--- src/rtl/rect_finder_pkg.sv ---
// Shared types and matrix bit-layout helper for the rectangle finder and flip stages.
package rect_pkg;

    typedef enum logic [1:0] {
        IDLE,
        SCAN,
        DONE
    } state_t;

    // Column-major flattening with (0,0) at the MSB.
    function automatic int unsigned bit_idx(
        input int unsigned r,
        input int unsigned c,
        input int unsigned rows,
        input int unsigned cols
    );
        return rows * cols - 1 - (c * rows + r);
    endfunction

endpackage

--- src/rtl/rect_finder_scan_ctr.sv ---
// Candidate rectangle counter: steps (r1,r2,c1,c2) through every row pair x column pair.
module rect_scan_ctr
    import rect_pkg::*;
#(
    parameter int unsigned ROWS = 4,
    parameter int unsigned COLS = 4,
    localparam int unsigned RW = $clog2(ROWS),
    localparam int unsigned CW = $clog2(COLS)
) (
    input  logic          clk,
    input  logic          rst_n,
    input  logic          i_load,
    input  logic          i_adv,
    output logic [RW-1:0] o_r1,
    output logic [RW-1:0] o_r2,
    output logic [CW-1:0] o_c1,
    output logic [CW-1:0] o_c2,
    output logic          o_last
);

    localparam logic [RW-1:0] R_PEN  = RW'(ROWS - 2);
    localparam logic [RW-1:0] R_LAST = RW'(ROWS - 1);
    localparam logic [CW-1:0] C_PEN  = CW'(COLS - 2);
    localparam logic [CW-1:0] C_LAST = CW'(COLS - 1);

    logic [RW-1:0] r_r1, r_r2;
    logic [CW-1:0] r_c1, r_c2;

    always_ff @(posedge clk or negedge rst_n) begin
        if (!rst_n) begin
            r_r1 <= '0;
            r_r2 <= RW'(1);
            r_c1 <= '0;
            r_c2 <= CW'(1);
        end else if (i_load) begin
            r_r1 <= '0;
            r_r2 <= RW'(1);
            r_c1 <= '0;
            r_c2 <= CW'(1);
        end else if (i_adv) begin
            // Innermost index that can still step increments; every index inside it reloads to outer+1.
            if (r_c2 < C_LAST) begin
                r_c2 <= r_c2 + CW'(1);
            end else if (r_c1 < C_PEN) begin
                r_c1 <= r_c1 + CW'(1);
                r_c2 <= r_c1 + CW'(1) + CW'(1);
            end else if (r_r2 < R_LAST) begin
                r_r2 <= r_r2 + RW'(1);
                r_c1 <= '0;
                r_c2 <= CW'(1);
            end else if (r_r1 < R_PEN) begin
                r_r1 <= r_r1 + RW'(1);
                r_r2 <= r_r1 + RW'(1) + RW'(1);
                r_c1 <= '0;
                r_c2 <= CW'(1);
            end
        end
    end

    assign o_r1   = r_r1;
    assign o_r2   = r_r2;
    assign o_c1   = r_c1;
    assign o_c2   = r_c2;
    assign o_last = (r_r1 == R_PEN) && (r_r2 == R_LAST) && (r_c1 == C_PEN) && (r_c2 == C_LAST);

endmodule

--- src/rtl/rect_finder.sv ---
// Finds the first checkerboard rectangle in a binary matrix, one candidate per cycle.
module rect_finder
    import rect_pkg::*;
#(
    parameter int unsigned ROWS = 4,
    parameter int unsigned COLS = 4,
    localparam int unsigned RW = $clog2(ROWS),
    localparam int unsigned CW = $clog2(COLS)
) (
    input  logic                 clk,
    input  logic                 rst_n,
    input  logic [ROWS*COLS-1:0] m_in,
    input  logic                 in_valid,
    output logic                 in_ready,
    output logic                 out_valid,
    input  logic                 out_ready,
    output logic                 found,
    output logic [RW-1:0]        r1,
    output logic [RW-1:0]        r2,
    output logic [CW-1:0]        c1,
    output logic [CW-1:0]        c2,
    output logic [ROWS*COLS-1:0] m_out
);

    localparam int unsigned IDXW = $clog2(ROWS * COLS);

    state_t r_state, w_next;

    logic [ROWS*COLS-1:0] r_mat;
    logic                 r_found;
    logic [RW-1:0]        r_r1, r_r2;
    logic [CW-1:0]        r_c1, r_c2;

    logic                 w_load, w_adv, w_hit, w_miss;
    logic [RW-1:0]        w_r1, w_r2;
    logic [CW-1:0]        w_c1, w_c2;
    logic                 w_last, w_match;
    logic                 w_grid [ROWS][COLS];

    rect_scan_ctr #(
        .ROWS (ROWS),
        .COLS (COLS)
    ) u_ctr (
        .clk    (clk),
        .rst_n  (rst_n),
        .i_load (w_load),
        .i_adv  (w_adv),
        .o_r1   (w_r1),
        .o_r2   (w_r2),
        .o_c1   (w_c1),
        .o_c2   (w_c2),
        .o_last (w_last)
    );

    always_comb begin
        for (int unsigned r = 0; r < ROWS; r++) begin
            for (int unsigned c = 0; c < COLS; c++) begin
                w_grid[r][c] = r_mat[IDXW'(bit_idx(r, c, ROWS, COLS))];
            end
        end
    end

    assign w_match = (w_grid[w_r1][w_c1] == w_grid[w_r2][w_c2]) &&
                     (w_grid[w_r1][w_c2] == w_grid[w_r2][w_c1]) &&
                     (w_grid[w_r1][w_c1] != w_grid[w_r1][w_c2]);

    always_ff @(posedge clk or negedge rst_n) begin
        if (!rst_n) r_state <= IDLE;
        else        r_state <= w_next;
    end

    always_comb begin
        w_next = r_state;
        w_load = 1'b0;
        w_adv  = 1'b0;
        w_hit  = 1'b0;
        w_miss = 1'b0;
        unique case (r_state)
            IDLE: begin
                if (in_valid) begin
                    w_load = 1'b1;
                    w_next = SCAN;
                end
            end
            SCAN: begin
                if (w_match) begin
                    w_hit  = 1'b1;
                    w_next = DONE;
                end else if (w_last) begin
                    w_miss = 1'b1;
                    w_next = DONE;
                end else begin
                    w_adv = 1'b1;
                end
            end
            DONE: begin
                if (out_ready) w_next = IDLE;
            end
            default: w_next = IDLE;
        endcase
    end

    always_ff @(posedge clk or negedge rst_n) begin
        if (!rst_n) begin
            r_mat   <= '0;
            r_found <= 1'b0;
            r_r1    <= '0;
            r_r2    <= '0;
            r_c1    <= '0;
            r_c2    <= '0;
        end else begin
            if (w_load) r_mat <= m_in;
            if (w_hit) begin
                r_found <= 1'b1;
                r_r1    <= w_r1;
                r_r2    <= w_r2;
                r_c1    <= w_c1;
                r_c2    <= w_c2;
            end else if (w_miss) begin
                r_found <= 1'b0;
                r_r1    <= '0;
                r_r2    <= '0;
                r_c1    <= '0;
                r_c2    <= '0;
            end
        end
    end

    assign in_ready  = (r_state == IDLE);
    assign out_valid = (r_state == DONE);
    assign found     = r_found;
    assign r1        = r_r1;
    assign r2        = r_r2;
    assign c1        = r_c1;
    assign c2        = r_c2;
    assign m_out     = r_mat;

endmodule
--- config.mk ---
export PLATFORM = asap7
export DESIGN_NAME = rect_finder
export DESIGN_NICKNAME = d
export VERILOG_FILES = /design/src/rtl/rect_finder_pkg.sv /design/src/rtl/rect_finder_scan_ctr.sv /design/src/rtl/rect_finder.sv
export SDC_FILE = /design/constraint.sdc
export NUM_CORES = 1
export LEC_CHECK = 0
export BUFFER_PORTS_ARGS = -buffer_cell BUFx2_ASAP7_75t_R
export CORE_ASPECT_RATIO = 0.75
export CORE_UTILIZATION = 50
export CORNER = BC
export CTS_BUF_LIST = BUFx4_ASAP7_75t_R BUFx8_ASAP7_75t_R BUFx16f_ASAP7_75t_R
export DETAILED_ROUTE_END_ITERATION = 8
export GPL_TIMING_DRIVEN = 0
export PLACE_DENSITY_LB_ADDON = 0.1
export SYNTH_ARGS = -nofsm -noshare
export SYNTH_HDL_FRONTEND = slang
export SYNTH_HIERARCHICAL = 1
export SYNTH_MINIMUM_KEEP_SIZE = 0
export SYNTH_SLANG_ARGS = --single-unit
--- constraint.sdc ---
# times in ps, capacitances in fF
create_clock -name clk -period 321 [get_ports clk]
set_clock_uncertainty 5 [all_clocks]
set_input_delay 48.15 -clock clk [delete_from_list [all_inputs] [get_ports clk]]
set_output_delay 48.15 -clock clk [all_outputs]
set_load 1 [all_outputs]
==> results_dict.tcl, run 1 <==
set metrics [dict create \
    synth-compound-area-share_pct 20.8 \
    io_buffers 46 \
    holdPathStages 2 \
    run_status "finished, final reports clean" \
    powerDensity_nw_per_um2 27300 \
    hp-start "m_in[10]" \
    htreeDepth 2 \
    worst_path_most_repeated_cell "OR4x1" \
    place_area_um2 37.8 \
    rsz0062_at_grt "no" \
    drc_errors 0 \
    ir_drop_mv 5.92 \
    clkSinkCount 35 \
    final_antenna_net_count 0 \
    final_cell_area_um2 39.7 \
    globalplace.congestion 0.535 \
    ys_ff_latch 35 \
    ys.warnings.count 33 \
    crit_type "flop to flop" \
    overflow 0 \
    max_freq_mhz 3190 \
    hold_class "primary input to flop" \
    synth_cell_types 30 \
    end_kind "flop" \
    hold_end "m_out[10]$_DFFE_PN0P_" \
    cts_buffer_depth 2 \
    seq_area_frac_synth_pct 42.1 \
    coreArea_um2 61.6 \
    num_rows 25 \
    die_y_um 8.88 \
    r2r-end "u_ctr/o_r2[0]$_DFFE_PN1P_" \
    cp.required_ps 354 \
    r2r_cells 14 \
    drt-initial-drc-count 66 \
    yosysTopAreaCell "DFFASRHQNx1" \
    tightest_slew_ps 119 \
    r2r_start "u_ctr/o_r1[1]$_DFFE_PN0P_" \
    synth_area_um2 31.5 \
    grt_pass1_vias 2292 \
    wl_um 640 \
    syn_avg_cell_area_um2 0.133 \
    vias 2480 \
    worst_setup_path_start_kind "flop" \
    wl_m2_um 260 \
    grt_pass1_wl_um 1050 \
    fp.dieArea_um2 99.2 \
    root_buffer "BUFx4" \
    synth.area.top_cells "DFFASRHQNx1 42%, NAND2x1 6.9%, INVx1 6.0%" \
    routed-wl-m3_um 295 \
    ctsHoldBuffers 0 \
    ios 47 \
    wl_m4_um 65 \
    yosysTopAreaCellShare_pct 42.1 \
    drv_cap 0 \
    period_share_pct 97.6 \
    dp_hpwl_um 472 \
    grt.total_usage_pct 8.25 \
    cts_tree "built" \
    cp_slowest_cell "DFFASRHQNx1" \
    synth_cells 237 \
    yosys.area_share.simple_pct 26.7 \
    syn_to_final_growth_pct 25.9 \
    synth_comb_area_leader "simple AND/OR/NAND/NOR gates" \
    dr.pass1.iters 3 \
    cts.clk_slew.worst_paths_ps 15 \
    fin_crit_ps 313 \
    arrival_ps 346 \
    largest_reg_flops 16 \
    final_hold_viol_count 0 \
    fp.dieW_um 11.2 \
    synth_xor_area_share_pct 0 \
    fin_cells 385 \
    setup_viol_count_final 0 \
    highest_layer "M5" \
    critPathMaxFanout 7 \
    viasPerCell 6.44 \
    start_util_pct 51.2 \
    path_cells "INVx1 -> BUFx6f -> BUFx3 -> NAND2x1 -> OA211x2 -> OR4x1 -> NAND3x1 -> OR4x1 -> AND3x1 -> AND2x4 -> INVx3 -> OR5x1 -> OR3x1 -> AO21x2" \
    ff2ff_setup_slack_ps 8 \
    grt_max_degree 36 \
    nNetsFinal 356 \
    leakagePower_nw 21.6 \
    cts_buffers 5 \
    slowest_delay_ps 44 \
    dp_cells 366 \
    antenna-diode-count 0 \
    setup_tns_ps 0 \
    slew_headroom_pct 62.9 \
    synth_fa_ha_area_share_pct 0 \
    drv_slew 0 \
    wire_per_inst_um 1.66 \
    drive_gt1_share_pct 33.7 \
    clkLatencyLatePin_ps 40 \
]
-- through the flow --
step | total power, mW | worst slack, ps | hold WS (ps) | utilization [%]
final | 1.09 | 7.58 | 14.1 | 64.5
after global routing | 1.13 | 0.195 | 12.3 | 64.5
after CTS | 1.08 | 1.23 | 13.9 | 63.1
after detailed placement | 0.964 | -26.1 | 41.4 | 61.4
after global placement | 0.958 | -26.0 | 41.2 | 61.4
after floorplan | 0.838 | -12.3 | 17.4 | -
-- kinds of logic (layout without fill, tap and decap cells) --
logic type / Yosys count / count (layout)
compound gates: 59 / 59
flops: 35 / 35
buf+inv: 54 / 119
other cells: 2 / 35
simple gates: 87 / 87
-- layout by cell type, fill, tap and decap left out --
| cell | synthesis | routed |
|---|---|---|
| AOI21x1 | 3 | 3 |
| BUFx2 | 6 | 51 |
| AND2x2 | 3 | 2 |
| INVx2 | 0 | 1 |
| DFFASRHQNx1 | 35 | 35 |
| BUFx3 | 1 | 14 |
| AND2x4 | 0 | 1 |
| INVx1 | 43 | 41 |
| NAND2x1 | 25 | 25 |
| INVx3 | 0 | 1 |
| NOR2x1 | 19 | 19 |
| AO31x2 | 1 | 1 |
| AND4x2 | 1 | 1 |
| BUFx4 | 0 | 6 |
| OA21x2 | 3 | 3 |
| AO22x2 | 1 | 1 |
| AO21x2 | 1 | 1 |
| OA33x2 | 4 | 4 |
| OR5x2 | 1 | 1 |
| TIEHIx1 | 2 | 35 |
| OR3x1 | 4 | 4 |
| NOR3x2 | 1 | 1 |
| AO32x1 | 3 | 3 |
| OA211x2 | 16 | 16 |
| AND3x1 | 17 | 17 |
| BUFx12f | 2 | 2 |
| OR4x2 | 3 | 3 |
| AO21x1 | 21 | 21 |
| NAND3x1 | 4 | 4 |
| AO22x1 | 5 | 5 |
| BUFx6f | 2 | 3 |
| OR4x1 | 8 | 8 |
| OR5x1 | 1 | 1 |
| OAI21x1 | 1 | 1 |
-- routing by layer --
metal | track usage (%) | vias to the layer above
M7 | 0 | -
M6 | 0 | 0
M5 | 2.03 | 0
M4 | 3.03 | 28
M3 | 15.3 | 148
M2 | 20.0 | 1334
M1 | - | 970
-- critical path, delay by kind of cell (launching register included) --
kind | cells | cell delay [ps]
flops | 1 | 44
simple gates | 8 | 164
compound gates | 2 | 44
buf+inv | 4 | 51
-- where the power goes --
group | switching [mW] | internal (mW) | leakage [nW]
registers | 0.0661 | 0.255 | 3.93
clock network | 0.0505 | 0.0447 | 0.457
logic | 0.333 | 0.336 | 17.2
-- worst max path at each step --
stage	endpoint	from	depth (start not counted)	slack, ps
floorplan	u_ctr/o_r1[1]$_DFFE_PN0P_	u_ctr/o_r2[1]$_DFFE_PN0P_	14	-12
global placement	u_ctr/o_r1[1]$_DFFE_PN0P_	u_ctr/o_r2[1]$_DFFE_PN0P_	14	-26
detailed placement	u_ctr/o_r1[1]$_DFFE_PN0P_	u_ctr/o_r2[1]$_DFFE_PN0P_	14	-26
CTS	u_ctr/o_r1[1]$_DFFE_PN0P_	u_ctr/o_r1[1]$_DFFE_PN0P_	14	1
global route	u_ctr/o_r2[0]$_DFFE_PN1P_	u_ctr/o_r1[1]$_DFFE_PN0P_	14	0.2
finish	u_ctr/o_r2[0]$_DFFE_PN1P_	u_ctr/o_r1[1]$_DFFE_PN0P_	14	8
-- cells in the mapped netlist (all sizes together) --
master      n
NAND2      25
AND3       17
OR5         2
AO31        1
INV        43
AND2        3
TIEHI       2
OA33        4
OR4        11
OR3         4
OA211      16
AOI21       3
NOR3        1
OAI21       1
AO21       22
DFFASRHQN  35
AND4        1
OA21        3
AO22        6
NOR2       19
AO32        3
NAND3       4
BUF        11
-- layout make-up --
type,count,area [um2]
inverter,43,1.92
timing repair buffer,59,4.55
clock buffer,6,0.612
buffer,11,1.36
tie,35,1.53
tap,50,1.46
fill,370,21.9
multi-input combinational,146,15.0
sequential,35,13.3
-- repair_timing --
action | CTS | global route
pin swaps | 2 | 2
endpoints found under the hold margin | 0 | 0
resized for setup | 1 | 3
setup endpoints to repair | 6 | 2
gates cloned | 0 | 0
setup buffers | 5 | 8
No activity file was read; power rests on OpenSTA's default activity.
==> run 2: changes to the inputs <==
==> constraint.sdc (replaced) <==
# times in ps, capacitances in fF
create_clock -name clk -period 310 [get_ports clk]
set_clock_uncertainty 5 [all_clocks]
set_input_delay 46.5 -clock clk [delete_from_list [all_inputs] [get_ports clk]]
set_output_delay 46.5 -clock clk [all_outputs]
set_load 1 [all_outputs]
==> run 2 against run 1 <==
Effect of this change:
- the flow now finishes with violations (setup timing)
- clock power up 39%
- global-route usage grew 0.31 points
- sequential power is 4% higher
- first-iteration DRC count is 1.5% higher
- total power rose by 9.9%
- count of clock-buffer cells in the layout grew 2
- cell area grew 1.7%
- critical path depth is the same
- final cell count increased by 0.26%
- sequential cell count stayed put
- core utilization grew 1.1 points
- critical endpoint is now u_ctr/o_c1[1]$_DFFE_PN0P_
- largest power group unchanged
- highest routed layer unchanged
==> results_dict.tcl, run 2 (synthesis results as in run 1) <==
set metrics [dict create \
    run_status "finished with violations" \
    violations "setup timing" \
    nNetsFinal 355 \
    cts_tree "built" \
    drv_slew 0 \
    fp.dieW_um 11.2 \
    hold_class "primary input to flop" \
    globalplace.congestion 0.542 \
    fp.dieArea_um2 99.2 \
    drv_cap 0 \
    grt_pass1_wl_um 1080 \
    root_buffer "BUFx4" \
    largest_reg_flops 16 \
    wire_per_inst_um 1.69 \
    cp.required_ps 334 \
    cts.clk_slew.worst_paths_ps 16 \
    period_share_pct 101 \
    end_kind "flop" \
    grt_max_degree 36 \
    powerDensity_nw_per_um2 29600 \
    ios 47 \
    final_hold_viol_count 0 \
    wl_um 651 \
    vias 2523 \
    start_util_pct 51.2 \
    rsz0062_at_grt "yes" \
    ir_drop_mv 6.22 \
    drt-initial-drc-count 67 \
    coreArea_um2 61.6 \
    dr.pass1.iters 2 \
    cts_buffers 5 \
    fin_crit_ps 312 \
    max_freq_mhz 3200 \
    slew_headroom_pct 63.9 \
    final_util_pct 65.5 \
    die_y_um 8.88 \
    cts_buffer_depth 2 \
    tightest_slew_ps 116 \
    clkLatencyLatePin_ps 42 \
    syn_to_final_growth_pct 28.0 \
    drive_gt1_share_pct 34.5 \
    ctsHoldBuffers 0 \
    layout_common_cells "51 x BUFx2, 41 x INVx1, 35 x DFFASRHQNx1, 35 x TIEHIx1, 24 x NAND2x1" \
    crit_type "flop to flop" \
    arrival_ps 336 \
    worst_setup_path_start_kind "flop" \
    critPathMaxFanout 10 \
    mostFrequentLayoutCell "BUFx2" \
    pre_cts_slack_ps -36.6 \
    htreeDepth 2 \
    dp_hpwl_um 475 \
    num_rows 25 \
    antenna-diode-count 0 \
    grt.total_usage_pct 8.56 \
    setup_viol_count_final 4 \
    worst_slack_ps -2.12 \
    viasPerCell 6.54 \
    overflow 0 \
    finalHoldWorstSlack_ps 11.5 \
    final_antenna_net_count 0 \
    leakagePower_nw 22.1 \
    fillers 364 \
    clkSinkCount 35 \
    finalPower_mw 1.19 \
    io_buffers 46 \
    grt_pass1_vias 2397 \
    drc_errors 0 \
]
## run 2: cell types whose count changed in the layout (fill, tap and decap cells not counted)
cell / change
AND3x1: -1
INVx3: -1
BUFx3: -5
BUFx8: +2
NAND2x1: -1
BUFx6f: +3
INVx4: +1
AND3x4: +1
NAND2x2: +1
BUFx4f: +1
## run 2: repair_timing
item                       in CTS  in global routing
cloned                          1                  0
resized for setup              11                  2
setup buffers                  10                  1
pin swaps                      12                  8
setup endpoints to repair       8                  4
## run 2: per-stage QoR
| step | area, um2 | std cells | setup TNS, ps |
|---|---|---|---|
| floorplan | 33.0 | 270 | -72.7 |
| global placement | 37.8 | 366 | -162 |
| detailed placement | 37.8 | 366 | -165 |
| CTS | 40.2 | 385 | -4.65 |
| global route | 40.4 | 386 | -34.1 |
| finish | 40.4 | 386 | -4.67 |
## run 2: area by class of cell
class | instances | area (um2) | area share [%]
Timing Repair Buffer | 58 | 4.67 | 11.6
Sequential cell | 35 | 13.3 | 32.9
Multi-Input combinational cell | 146 | 15.2 | 37.6
Clock buffer | 8 | 0.962 | 2.38
Tap cell | 50 | 1.46 | 3.61
Buffer | 11 | 1.36 | 3.36
Inverter | 43 | 1.94 | 4.80
Tie cell | 35 | 1.53 | 3.79
## run 2: report_power, final
part           total [mW]  switching, mW  internal (mW)
Sequential          0.334         0.0698          0.264
Combinational       0.728          0.352          0.376
Clock               0.132         0.0570         0.0750
## run 2: worst paths after layout
kind | slack [ps] | cells past startpoint | end | from
worst min-delay path | 11 | 2 | m_out[12]$_DFFE_PN0P_ | m_in[12]
min in group asynchronous | 20 | 1 | u_ctr/o_c1[1]$_DFFE_PN0P_ | rst_n
max in group asynchronous | 233 | 1 | u_ctr/o_r2[0]$_DFFE_PN1P_ | rst_n
worst max-delay path | -2 | 14 | u_ctr/o_c1[1]$_DFFE_PN0P_ | u_ctr/o_r2[1]$_DFFE_PN0P_
worst min register to register | 42 | 2 | c2[0]$_DFFE_PN0P_ | c2[0]$_DFFE_PN0P_
worst max register to register | -2 | 14 | u_ctr/o_c1[1]$_DFFE_PN0P_ | u_ctr/o_r2[1]$_DFFE_PN0P_
## run 2: critical path: stages (launching register included)
cell and delay [ps]:
DFFASRHQNx1 44, INVx1 11, BUFx6f 16, BUFx12f 15
NAND2x1 5, OA211x2 28, OR4x1 32, NAND3x1 14
OR4x1 16, AND3x1 22, AND2x4 18, BUFx6f 13
AND3x4 21, AND3x1 18, AO32x1 19
## run 2: metal layers
metal	vias to the layer above	wire length (um)	GRT usage [%]
M7	-	0	0
M6	0	0	0
M5	0	24	2.51
M4	36	66	3.15
M3	168	299	16.5
M2	1348	261	19.7
M1	971	-	-
==> run 3: changes to the inputs <==
--- a/config.mk
+++ b/config.mk
@@ -6,10 +6,9 @@
 export NUM_CORES = 1
 export LEC_CHECK = 0
 export BUFFER_PORTS_ARGS = -buffer_cell BUFx2_ASAP7_75t_R
-export CORE_ASPECT_RATIO = 0.75
-export CORE_UTILIZATION = 50
+export CORE_UTILIZATION = 40
 export CORNER = BC
-export CTS_BUF_LIST = BUFx4_ASAP7_75t_R BUFx8_ASAP7_75t_R BUFx16f_ASAP7_75t_R
+export CTS_BUF_LIST = BUFx4_ASAP7_75t_R BUFx8_ASAP7_75t_R
 export DETAILED_ROUTE_END_ITERATION = 8
 export GPL_TIMING_DRIVEN = 0
 export PLACE_DENSITY_LB_ADDON = 0.1
==> run 3 against run 2 <==
Effect of this change:
- the flow still finishes with violations (setup timing)
- routed wire length is 2.5% higher
- fmax is 1.9% lower
- sequential share of layout area is 0.27 points lower
- setup slack worse by 6.1 ps
- register-to-register slack worse by 6 ps
- clock power is 25% lower
- die area is 19% higher
- count of clock-buffer cells in the layout is 2 lower
- total power is 3.0% lower
- cell area is 0.83% higher
- hold slack worse by 0.33 ps
- via count hardly changed
- critical path type unchanged
- largest cell class unchanged
- largest power group unchanged
==> results_dict.tcl, run 3 (synthesis results as in run 1) <==
set metrics [dict create \
    viasPerCell 6.26 \
    overflow 0 \
    setup_viol_count_final 3 \
    drv_cap 0 \
    slew_headroom_pct 63.8 \
    grt_pass1_wl_um 1090 \
    cp_slowest_cell "DFFASRHQNx1" \
    htreeDepth 2 \
    clkLatencyLatePin_ps 41 \
    die_y_um 10.9 \
    multi_input_area_um2 15.1 \
    antenna-diode-count 0 \
    ir_drop_mv 5.10 \
    cts_buffers 5 \
    dr.pass1.iters 4 \
    wl_um 667 \
    crit_type "flop to flop" \
    drt-initial-drc-count 62 \
    hold_class "primary input to flop" \
    root_buffer "BUFx4" \
    tightest_slew_ps 116 \
    fillers 472 \
    coreArea_um2 76.0 \
    ios 47 \
    dp_hpwl_um 478 \
    path_delay_family "simple AND/OR/NAND/NOR gates" \
    fp.dieArea_um2 118 \
    setup_tns_ps -18.1 \
    run_status "finished with violations" \
    max_freq_mhz 3140 \
    grt_max_degree 36 \
    syn_to_final_growth_pct 29.1 \
    critPathMaxFanout 6 \
    start_util_pct 41.5 \
    powerDensity_nw_per_um2 28400 \
    cts_tree "built" \
    ctsHoldBuffers 0 \
    cts_buffer_depth 2 \
    final_antenna_net_count 0 \
    largest_reg_flops 16 \
    clkSinkCount 35 \
    globalplace.congestion 0.524 \
    vias 2521 \
    period_share_pct 103 \
    final_hold_viol_count 0 \
    grt_pass1_vias 2389 \
    worst_path_most_repeated_cell "OR4x1" \
    drc_errors 0 \
    path_cells "INVx1 -> BUFx6f -> BUFx12f -> NAND2x2 -> OA211x2 -> OR4x1 -> NAND3x1 -> OR4x1 -> AND3x1 -> AND2x4 -> INVx4 -> OR5x1 -> OR3x1 -> AO21x2" \
    layout_common_cells "51 x BUFx2, 41 x INVx1, 35 x DFFASRHQNx1, 35 x TIEHIx1, 24 x NAND2x1" \
    worst_setup_path_start_kind "flop" \
    violations "setup timing" \
    io_buffers 46 \
    fp.dieW_um 10.9 \
    path_buf_inv 4 \
    end_kind "flop" \
    slowest_delay_ps 45 \
    drive_gt1_share_pct 35.1 \
    wire_per_inst_um 1.66 \
    arrival_ps 352 \
    grt.total_usage_pct 7.05 \
    cts.clk_slew.worst_paths_ps 16 \
    finalPower_mw 1.16 \
    leakagePower_nw 22.3 \
    ff_latch_area_um2 13.3 \
    num_rows 32 \
    worst_slack_ps -8.18 \
    fin_crit_ps 318 \
    nNetsFinal 360 \
    cp.required_ps 344 \
    mostFrequentLayoutCell "BUFx2" \
    drv_slew 0 \
    rsz0062_at_grt "yes" \
]
[run 3: cell types whose count changed in the layout (fill, tap and decap cells not counted), sizes merged]
cell  change
BUF       +3
[run 3: final cells by class]
| class | instances | area share, % |
|---|---|---|
| Multi-Input combinational cell | 146 | 37.1 |
| Sequential cell | 35 | 32.6 |
| Timing Repair Buffer | 63 | 12.4 |
| Inverter | 43 | 4.76 |
| Tap cell | 64 | 4.58 |
| Tie cell | 35 | 3.76 |
| Buffer | 11 | 3.33 |
| Clock buffer | 6 | 1.50 |
[run 3: layer usage]
layer / global-route usage, % / vias to the layer above / wire [um]
M3: 14.1 / 127 / 329
M4: 2.71 / 31 / 58
M6: 0 / 0 / 0
M1: - / 978 / -
M2: 15.2 / 1385 / 252
M7: 0 / - / 0
M5: 2.47 / 0 / 28
[run 3: worst paths after layout]
kind / startpoint / to / slack [ps] / cells after the start
max reg2reg: u_ctr/o_r1[1]$_DFFE_PN0P_ / u_ctr/o_r2[0]$_DFFE_PN1P_ / -8 / 14
max in group asynchronous: rst_n / u_ctr/o_c2[0]$_DFFE_PN1P_ / 232 / 1
min reg2reg: c2[0]$_DFFE_PN0P_ / c2[0]$_DFFE_PN0P_ / 41 / 2
max: u_ctr/o_r1[1]$_DFFE_PN0P_ / u_ctr/o_r2[0]$_DFFE_PN1P_ / -8 / 14
min in group asynchronous: rst_n / m_out[7]$_DFFE_PN0P_ / 19 / 1
min: m_in[3] / m_out[3]$_DFFE_PN0P_ / 11 / 2
[run 3: what timing repair did]
| action | 4_1_cts | 5_1_grt |
|---|---|---|
| resized for setup | 4 | 4 |
| gates cloned | 1 | 0 |
| pin swaps | 4 | 2 |
| setup endpoints to repair | 8 | 6 |
| setup buffers | 8 | 8 |
| hold endpoints to repair | 0 | 0 |
[run 3: worst register-to-register path, delay by kind of cell (launching register included)]
kind	cells	stage delay (ps)
AO/OA/AOI/OAI	2	43
buffers and inverters	4	57
flip-flops	1	45
AND/OR/NAND/NOR	8	165
[run 3: where the power goes]
group	internal [mW]	switching [mW]
combinational	0.372	0.354
clock	0.0463	0.0529
sequential	0.264	0.0682
total	0.682	0.475
[run 3: metrics by stage]
step / worst slack [ps] / std cells / hold WS (ps) / utilization [%] / cell area (um2)
final: -8.18 / 403 / 11.1 / 53.5 / 40.7
after global routing: -14.4 / 403 / 10.1 / 53.5 / 40.7
after floorplan: -23.3 / 270 / 15.7 / - / 33.0
after CTS: -8.38 / 395 / 11.3 / 52.4 / 39.8
after global placement: -36.3 / 380 / 41.3 / 50.2 / 38.2
after detailed placement: -38.8 / 380 / 41.7 / 50.2 / 38.2
